==> config.mk <==
export PLATFORM = asap7
export DESIGN_NAME = input_debouncer
export DESIGN_NICKNAME = d
export VERILOG_FILES = /design/src/rtl/input_debouncer.sv
export SDC_FILE = /design/constraint.sdc
export NUM_CORES = 1
export LEC_CHECK = 0
export BUFFER_PORTS_ARGS = -buffer_cell BUFx2_ASAP7_75t_R
export CORE_MARGIN = 3
export CORE_UTILIZATION = 65
export CORNER = BC
export CTS_CLUSTER_DIAMETER = 50
export DETAILED_ROUTE_END_ITERATION = 8
export HOLD_SLACK_MARGIN = 2.0
export PLACE_DENSITY = 0.9
export RECOVER_POWER = 50
export SKIP_CTS_REPAIR_TIMING = 1
export SLEW_MARGIN = 30
export SYNTH_ARGS = -nofsm -noshare
export SYNTH_HDL_FRONTEND = slang
export SYNTH_SLANG_ARGS = --single-unit
==> constraint.sdc <==
# times in ps, capacitances in fF
create_clock -name clkWire -period 690 [get_ports clkWire]
set_clock_uncertainty 15 [all_clocks]
set_input_delay 69 -clock clkWire [delete_from_list [all_inputs] [get_ports clkWire]]
set_output_delay 69 -clock clkWire [all_outputs]
set_load 3 [all_outputs]
==> src/rtl/input_debouncer.sv <==
// -----------------------------------------------------------------------------
// input_debouncer
//
// Conditions four raw board switch/button inputs for the downstream
// combinational stage y = a'bd' + bc + bd'. Each bit passes through its own
// SYNC_STAGES-deep synchronizer and then its own debounce state machine. A
// debounced output only takes a new value after the synchronized input has
// differed from it for DEBOUNCE_CYCLES consecutive clocks. Any bounce back
// to the current output value discards the partial count.
//
// Optional feature macro: DEBOUNCE_CHANGE_PULSE_EN
//   When defined, adds changeWire. It is a one-cycle pulse on the edge where
//   any debounced output updates. Updates on several bits in the same edge
//   give one pulse.
//
// Parameters:
//   DEBOUNCE_CYCLES  qualification time in clocks (>= 1)
//   SYNC_STAGES      synchronizer depth per bit (>= 2)
//
// Ports:
//   clkWire     in   system clock, rising edge
//   rstWire     in   synchronous active-high reset
//   rawWire     in   [3]=a [2]=b [1]=c [0]=d, asynchronous raw inputs
//   aWire..dWire out debounced, registered outputs
//   busyWire    out  high while any bit is qualifying a change
//   changeWire  out  update pulse (only with DEBOUNCE_CHANGE_PULSE_EN)
//
// Per-bit state table:
//   state   | meaning
//   IDLE    | synchronized input equals the debounced value, counter at 0
//   PENDING | synchronized input differs, counter running toward terminal
// -----------------------------------------------------------------------------
module input_debouncer #(
    parameter int DEBOUNCE_CYCLES = 1000000,
    parameter int SYNC_STAGES     = 2
) (
    input  logic       clkWire,
    input  logic       rstWire,
    input  logic [3:0] rawWire,
    output logic       aWire,
    output logic       bWire,
    output logic       cWire,
    output logic       dWire,
    output logic       busyWire
`ifdef DEBOUNCE_CHANGE_PULSE_EN
    ,
    output logic       changeWire
`endif
);

    localparam int CW = $clog2(DEBOUNCE_CYCLES + 1);
    // The counter value seen on the edge that commits the new value.
    localparam logic [CW-1:0] TERM_COUNT = CW'(DEBOUNCE_CYCLES - 1);

    typedef enum logic {
        IDLE    = 1'b0,
        PENDING = 1'b1
    } state_t;

    logic [SYNC_STAGES-1:0] sync_chain [4];
    state_t                 state      [4];
    logic [CW-1:0]          count      [4];
    logic [3:0]             stable;

    logic [3:0] sync_bit;
    logic [3:0] differs;
    logic [3:0] update;
    logic [3:0] pend_next;

    // update:    the bit commits its new value on this edge.
    // pend_next: the bit is in PENDING after this edge. busyWire registers
    //            the OR of this, so it drops on the same edge as the commit.
    always_comb begin
        sync_bit  = '0;
        differs   = '0;
        update    = '0;
        pend_next = '0;
        for (int i = 0; i < 4; i++) begin
            sync_bit[i] = sync_chain[i][SYNC_STAGES-1];
            differs[i]  = sync_bit[i] ^ stable[i];
            if (state[i] == IDLE) begin
                // With a one-cycle qualification time, IDLE commits directly.
                update[i] = differs[i] && (DEBOUNCE_CYCLES == 1);
            end else begin
                update[i] = differs[i] && (count[i] == TERM_COUNT);
            end
            pend_next[i] = differs[i] && !update[i];
        end
    end

    always_ff @(posedge clkWire) begin
        if (rstWire) begin
            for (int i = 0; i < 4; i++) begin
                sync_chain[i] <= '0;
                state[i]      <= IDLE;
                count[i]      <= '0;
            end
            stable   <= '0;
            busyWire <= 1'b0;
`ifdef DEBOUNCE_CHANGE_PULSE_EN
            changeWire <= 1'b0;
`endif
        end else begin
            for (int i = 0; i < 4; i++) begin
                if (SYNC_STAGES > 1) begin
                    sync_chain[i] <= {sync_chain[i][SYNC_STAGES-2:0], rawWire[i]};
                end else begin
                    sync_chain[i] <= {SYNC_STAGES{rawWire[i]}};
                end

                case (state[i])
                    IDLE: begin
                        if (update[i]) begin
                            stable[i] <= sync_bit[i];
                            count[i]  <= '0;
                        end else if (differs[i]) begin
                            state[i] <= PENDING;
                            count[i] <= CW'(1);
                        end
                    end
                    PENDING: begin
                        if (!differs[i]) begin
                            // Bounce back: restart qualification from scratch.
                            state[i] <= IDLE;
                            count[i] <= '0;
                        end else if (update[i]) begin
                            stable[i] <= sync_bit[i];
                            state[i]  <= IDLE;
                            count[i]  <= '0;
                        end else begin
                            count[i] <= count[i] + CW'(1);
                        end
                    end
                    default: begin
                        state[i] <= IDLE;
                        count[i] <= '0;
                    end
                endcase
            end
            busyWire <= |pend_next;
`ifdef DEBOUNCE_CHANGE_PULSE_EN
            changeWire <= |update;
`endif
        end
    end

    assign aWire = stable[3];
    assign bWire = stable[2];
    assign cWire = stable[1];
    assign dWire = stable[0];

endmodule

After elaboration in Yosys (flattened, before gate mapping)

Memory sizes are Yosys's and may differ from the RTL's.
Cells that the tools add are included.

Register bits after elaboration: 5
Latch bits: 0
RAM bits: 92
Memory bits (read-only): 0
Input bits: 6
Memories kept: 3

Add/subtract/negate cells: 4
Multipliers: 0
Divide/modulo/power cells: 0
Order comparisons: 0
Eq/ne operators: 8
Shift operators: 0
Multiplexer cells: 143
Bitwise operators: 44
Reduce and logical (&&, ||, !) cells: 13

Memory list:

| memory     | words | width | rd ports | clocked after memory_dff | wr ports | line | source |
|---|---|---|---|---|---|---|---|
| count      | 4     | 20    | 4        | 0                        | 4        | 62   | `logic [CW-1:0] count [4];` |
| sync_chain | 4     | 2     | 4        | 0                        | 4        | 60   | `logic [SYNC_STAGES-1:0] sync_chain [4];` |
| state      | 4     | 1     | 4        | 0                        | 4        | 61   | `state_t state [4];` |

Operators by type and width:

| operator                                      | number |
|---|---|
| 2-to-1 mux 20 bit                             | 20 |
| 2-to-1 mux 1 bit                              | 115 |
| adder 20 x 1 -> 20 bit, second input constant | 4 |
| == test 20 bit, second input constant         | 4 |
| bitwise OR 1 bit                              | 36 |
| logical AND 1 bit                             | 8 |
| 2-to-1 mux 2 bit                              | 4 |
| inequality test 2 bit, second input constant  | 4 |
| one-hot mux 1 bit (2 select lines)            | 4 |
| zero test 1 bit                               | 4 |
| inverter 1 bit                                | 4 |
| OR reduction 4 bit                            | 1 |
| bitwise XOR 1 bit                             | 4 |

Longest topological paths before layout

Gate-level depths: netlist of the first run.

Word-level depth: 12
Mapped depth: 8
Mapped depth without buffers: 5

Worst setup path after synthesis of the first run

No wires, ideal clock.

Kind: reg2reg
From: memory count[2][0] (netlist bit)
To: memory count[2][1] (netlist bit)
Setup time: 9.1 ps
Arrival: 218.5 ps
Required time: 665.9 ps
Slack: 447.4 ps
Stages on the path, launching flop included: 8
Buffers on the path: 2
Path through: DFFHQNx1 > OR5x1 > BUFx3 > OR5x1 > OR3x2 > BUFx6f > AND5x1 > AO221x2

RTL lines:

| what            | line |
|---|---|
| start, declared | 62 |

==> results.md, run 1 <==
- Yosys top cell area share: 34.4%
- # setup viols final: 0
- Nets@finish: about 650
- Placer Congestion: between 0.4 and 0.5
- First-pass GRT wire length: 2460 µm
- VDD IR-drop max: 3750 µV
- Worst Reg-to-Reg Cells: 5
- Stages on worst setup path: 5
- Syn Nets: 682
- Synthesized area per cell: 0.122 µm²
- Mapped Cells: roughly 680
- Clock slew seen by the registers of the worst setup and hold paths: 21 ps
- 1st-pass router iterations: 4
- CP Launch Type: register
- Reg-to-reg endpoint: count[1][15]$_SDFFCE_PN0P_
- GRT Resource Usage Total: 5.80%
- Top cells by count, synth: DFFHQNx1 (97), INVx1 (97), OR3x1 (49), NOR2x1 (43), BUFx2 (42)
- Worst setup EP type: register
- Synthesized flop and latch total: 97
- Status: finished, final reports clean
- Sequential element share of the synthesized area: 34.4%
- CTS buffer count: 9
- Worst R2R Setup Slack: 368 ps
- Layout cell share with drive strength beyond 1: 18.4%
- HP Class: in -> reg
- Number of global-route vias before repair: 5575
- Final wirelength: 1480 µm
- Final hold vios: 0
- Worst-skew pair later-pin latency: 50 ps
- Root Driver: BUFx4
- Via density: 8.29
- CP Max Fanout: 32
- Post-route ant nets: 0
- Max_cap viols: 0
- CP startpoint: count[1][0]$_SDFFCE_PN0P_
- Final min period: around 320 ps
- Die width: 17.2 µm
- DRC errors left: 0
- CTS tree: done
- Slowest CP cell: OR4x1
- Antenna diodes: 0
- I/O pins: 11
- Netlist cell types: 42
- Clk buf depth: 2
- Die height: 17.2 µm
- Area growth syn-to-layout: 2.08%
- Worst-Margin Slew: 150 ps
- CP required: between 700 and 800 ps
- Synth warnings: 1
- TritonCTS Sinks: 97
- Relative slew slack: a little over half
- Post-route design area: 83.8 µm²
- Yosys top cell by area: DFFHQNx1
- Bufs and invs on worst path: 0
- Unrepaired setup endpoints after global routing: false
- H-tree Lvls: 3
- Final max-slew violation count: 0
- Via count: between 6000 and 7000
- CP Class: reg -> reg
- WL/cell: 2.02 µm
- Post-DP Area: 81.5 µm²
- Crit path top cell by count: OR4x1
- Slowest stage delay, CP: 81 ps
- Fin crit share: roughly 47%
- Achievable Freq: 3.10 GHz
- DRT iter0 DRCs: 217
- Async SR Flop Fraction: 0%
- Pin count of the biggest net entering global routing: 33
- Starting density of the core: 68.0%
- Leak: 49.7 nW
- Synthesized cell area: 82.1 µm²
- HPWL after DPL: about 1000 µm
- Port bufs: 10
- FF-to-FF Start: count[1][0]$_SDFFCE_PN0P_
- CP Cell Sequence: OR4x1 -> OR3x1 -> OR4x1 -> OA211x2 -> OA22x2
- Pwr Density: 4960 mW/mm²
- Post-synth top flop: DFFHQNx1
- GR Overflow Total: 0
- Setup TNS: 0 ps
- CP arrival: 356 ps
- Setup crit end: count[1][15]$_SDFFCE_PN0P_
- CP delay by family, top: simple AND/OR/NAND/NOR gates
- Num rows: 40
- Top cells by area, synth: DFFHQNx1 (34%), OR3x1 (5.2%), INVx1 (5.2%)
- Core outline area: 121 µm²
- Die area: 297 µm²
-- placed cells by master, fill, tap and decap left out, drive strengths merged --
cell type  instances
INV               98
DFFHQN            97
OR3               51
NOR2              43
OR4               38
AO21              32
AND4              32
AND2              24
BUF               24
NAND2             22
OR2               22
AND5              19
AND3              19
OR5               18
AO32              18
AOI22             13
OA21              11
OA211              9
NOR3               8
OAI22              7
AOI21              7
AO221              7
AO33               5
XNOR2              4
OAI21              4
OA31               3
AOI211             3
NAND3              3
AO22               3
OA22               3
OA33               2
XOR2               1
AO211              1
AO31               1
-- registers in the layout (all words and copies together), names as in the netlist --
register,flops
state,4
busyWire,1
sync_chain,8
stable,4
count,80
-- worst min path at each step --
stage                                 from                     endpoint  slack (ps)  cells past startpoint
6_report                        rawWire[3]  sync_chain[3][0]$_SDFF_PP0_          14                      2
5_1_grt                         rawWire[3]  sync_chain[3][0]$_SDFF_PP0_          12                      2
4_1_cts                         rawWire[3]  sync_chain[3][0]$_SDFF_PP0_          13                      2
3_5_place_dp   sync_chain[2][0]$_SDFF_PP0_  sync_chain[2][1]$_SDFF_PP0_          18                      1
3_3_place_gp   sync_chain[2][0]$_SDFF_PP0_  sync_chain[2][1]$_SDFF_PP0_          18                      1
2_1_floorplan  sync_chain[0][0]$_SDFF_PP0_  sync_chain[0][1]$_SDFF_PP0_          18                      1
-- logic make-up (layout without fill, tap and decap cells) --
family / count (synthesis) / in the layout / share of synthesized area, %
XOR/XNOR: 5 / 5 / 0.976
AND/OR/NAND/NOR: 299 / 299 / 35.6
AO/OA/AOI/OAI: 129 / 129 / 19.2
flip-flops: 97 / 97 / 34.4
buffers and inverters: 146 / 122 / 9.71
-- power breakdown --
part / internal, mW / switching [mW]
Clock: 0.0906 / 0.0746
Sequential: 0.217 / 0.00804
Combinational: 0.0116 / 0.0141
-- through the flow --
| step | utilization [%] | std cells | setup WS [ps] | total power, mW | hold WS (ps) |
|---|---|---|---|---|---|
| global route | 69.5 | 732 | 362 | 0.423 | 11.6 |
| finish | 69.5 | 732 | 368 | 0.416 | 14.0 |
| CTS | 69.5 | 732 | 371 | 0.416 | 13.1 |
| global placement | 67.5 | 717 | 366 | 0.258 | 17.9 |
| floorplan | - | 676 | 447 | 0.257 | 17.8 |
| detailed placement | 67.5 | 717 | 360 | 0.259 | 18.3 |
-- layout make-up --
type                       count  area, µm²
inverter                      97       4.24
clock inverter                 1      0.102
clock buffer                  14       2.29
fill                         590       36.9
timing repair buffer          10      0.729
sequential                    97       28.3
tap                           80       2.33
multi-input combinational    433       45.9
-- metal layers --
layer | part of all wire [%] | routed length, µm | GRT usage [%]
M7 | 0 | 0 | 0
M6 | 0 | 0 | 0
M5 | 0.74 | 11 | 0.756
M4 | 9.5 | 140 | 1.78
M3 | 54 | 795 | 12.5
M2 | 36 | 532 | 12.8
Note: power is estimated with default switching activity, not from simulation.
==> run 2: changes to the inputs <==
Settings changed: CORE_UTILIZATION 65 to 63, PLACE_DENSITY 0.9 to 0.88.
Clock period 690 ps to 320 ps, I/O delays scaled along.
==> results.md, run 2 (synthesis results as in run 1) <==
- Status: finished, final reports clean
- CP Cell Sequence: OR5x1 -> OR5x1 -> OR3x1 -> OR2x4 -> AOI21x1
- Most frequent cells in the layout: INVx1 (97), DFFHQNx1 (97), OR3x1 (50)
- Leak: 50.8 nW (+2.3%)
- First-pass GRT wire length: 2410 µm (-2.1%)
- CP Max Fanout: 14 (-56%)
- Routed wl M4: 121 µm (-14%)
- Placer Congestion: 0.500 (+4.7%)
- Combinational share of power: 7.2% (+1.0 points)
- Final wirelength: 1460 µm (-1.1%)
- Net Sw Frac: 26.5% (+3.3 points)
- Cell internal pwr: 626 µW (+96%)
- Achievable Freq: 3.82 GHz (+23%)
- Die area: 303 µm² (+2.1%)
- M3 WL: 776 µm (-2.4%)
- Via density: 8.08 (-2.5%)
- Seq pwr share: 56.8% (+2.7 points)
- Nets@finish: 678 (+3.7%)
- Fin crit share: 81.9% (+35 points)
- Worst-skew pair later-pin latency: 52 ps (about the same)
- Layout cell share with drive strength beyond 1: 21.4% (+3.0 points)
- Slowest stage delay, CP: 52 ps (-29 ps)
- DRC errors left: 0 (unchanged)
- Most flop-heavy register: count
- I/O pins: 11 (unchanged)
- Final max-slew violation count: 0 (unchanged)
- CP Class: reg -> reg
- Max_cap viols: 0 (unchanged)
- Setup TNS: 0 ps (unchanged)
- CTS tree: done
- Post-DP Area: 82.5 µm² (+1.3%)
- DRT iter0 DRCs: 240 (+11%)
- Max reg flops: 80 (unchanged)
- Num rows: 41 (+2.5%)
- Worst-Margin Slew: 97.8 ps (-52.0 ps)
- Die height: 17.4 µm (+1.0%)
- Unrepaired setup endpoints after global routing: false
- # setup viols final: 0 (unchanged)
- CP arrival: 287 ps (-69 ps)
- Biggest regs: count: 80 flops, sync_chain: 8 flops
- Port bufs: 10 (unchanged)
- Final hold vios: 0 (unchanged)
- Worst R2R Setup Slack: 58 ps (-310 ps)
- TritonCTS Sinks: 97 (unchanged)
- Final min period: 262 ps (-60.2 ps)
- HPWL after DPL: 999 µm (-0.28%)
- HP Class: in -> reg
- Antenna diodes: 0 (unchanged)
- Number of global-route vias before repair: 5456 (-2.1%)
- Crit path top cell by count: OR5x1
- Via count: 6136 (+1.1%)
- Net Sw Power: 226 µW (+130%)
- WL/cell: 1.93 µm (-4.7%)
- Area growth syn-to-layout: 4.15%
- Power share of the clock group: 36.1% (-3.7 points)
- Clock slew seen by the registers of the worst setup and hold paths: 24 ps (+3 ps)
- 1st-pass router iterations: 4 (unchanged)
- WL M2: 536 µm (+0.75%)
- Core outline area: 126 µm² (+4.5%)
- CP delay by family, top: simple AND/OR/NAND/NOR gates
- Relative slew slack: 69.4% (+16 points)
- Starting density of the core: 65.1% (-2.9 points)
- Top sig layer: M5
- Post-route design area: 85.6 µm² (+2.0%)
- Slowest CP cell: DFFHQNx1
- CP Launch Type: register
- Worst setup EP type: register
- Final Util: 67.8% (-1.6 points)
- H-tree Lvls: 3 (unchanged)
- VDD IR-drop max: 3750 µV (about the same)
- Die width: 17.4 µm (+1.0%)
- Root Driver: BUFx4
- Layout fillers: 607 (+2.9%)
- Clk buf depth: 2 (unchanged)
- Bufs and invs on worst path: 0 (unchanged)
- Pin count of the biggest net entering global routing: 32 (-3.0%)
- Pwr Density: 9960 mW/mm² (+100%)
- CP required: 346 ps (-379 ps)
- GRT Resource Usage Total: 5.70% (-0.099 points)
- GR Overflow Total: 0 (unchanged)
- CTS buffer count: 9 (unchanged)
- Post-route ant nets: 0 (unchanged)
run 2: stage by stage:
| step | worst slack (ps) | hold WS, ps | power, mW | cells |
|---|---|---|---|---|
| global route | 50.8 | 7.24 | 0.869 | 759 |
| global placement | 61.5 | 17.9 | 0.558 | 730 |
| detailed placement | 58.4 | 18.3 | 0.559 | 730 |
| finish | 58.0 | 8.21 | 0.852 | 759 |
| CTS | 64.3 | -25.9 | 0.848 | 746 |
| floorplan | 77.4 | 17.8 | 0.555 | 676 |
run 2: power groups by stage:
stage / logic (mW) / registers [mW] / clock network (mW)
4_1_cts: 0.0574 / 0.483 / 0.307
3_5_place_dp: 0.0571 / 0.502 / 0
2_1_floorplan: 0.0610 / 0.494 / 0
3_3_place_gp: 0.0566 / 0.502 / 0
6_report: 0.0611 / 0.483 / 0.307
5_1_grt: 0.0635 / 0.484 / 0.321
run 2: tightest hold or removal path, stage by stage:
cell,delay [ps]
BUFx2,10
BUFx2,13
BUFx3,23
AOI21x1,9
run 2: cell type report:
class | count | area [µm²] | share of cell area (%)
repair buffers | 34 | 2.57 | 3.00
clock buffers | 11 | 1.47 | 1.72
multi-input cells | 433 | 45.9 | 53.6
well taps | 82 | 2.39 | 2.79
inverters | 97 | 4.24 | 4.96
flip-flops and latches | 97 | 28.3 | 33.1
clock inverters | 5 | 0.729 | 0.852
run 2: per-layer routing:
layer	vias up	track usage, %
M1	2452	-
M2	3274	12.6
M3	383	11.9
M4	27	1.25
M5	0	1.73
M6	0	0
M7	-	0
run 2: worst paths after layout:
check / from / to / depth (start not counted)
worst max-delay path: count[2][0]$_SDFFCE_PN0P_ / stable[2]$_SDFFE_PP0P_ / 5
worst min-delay path: rstWire / stable[2]$_SDFFE_PP0P_ / 4
worst max register to register: count[2][0]$_SDFFCE_PN0P_ / stable[2]$_SDFFE_PP0P_ / 5
worst min register to register: sync_chain[1][0]$_SDFF_PP0_ / sync_chain[1][1]$_SDFF_PP0_ / 1
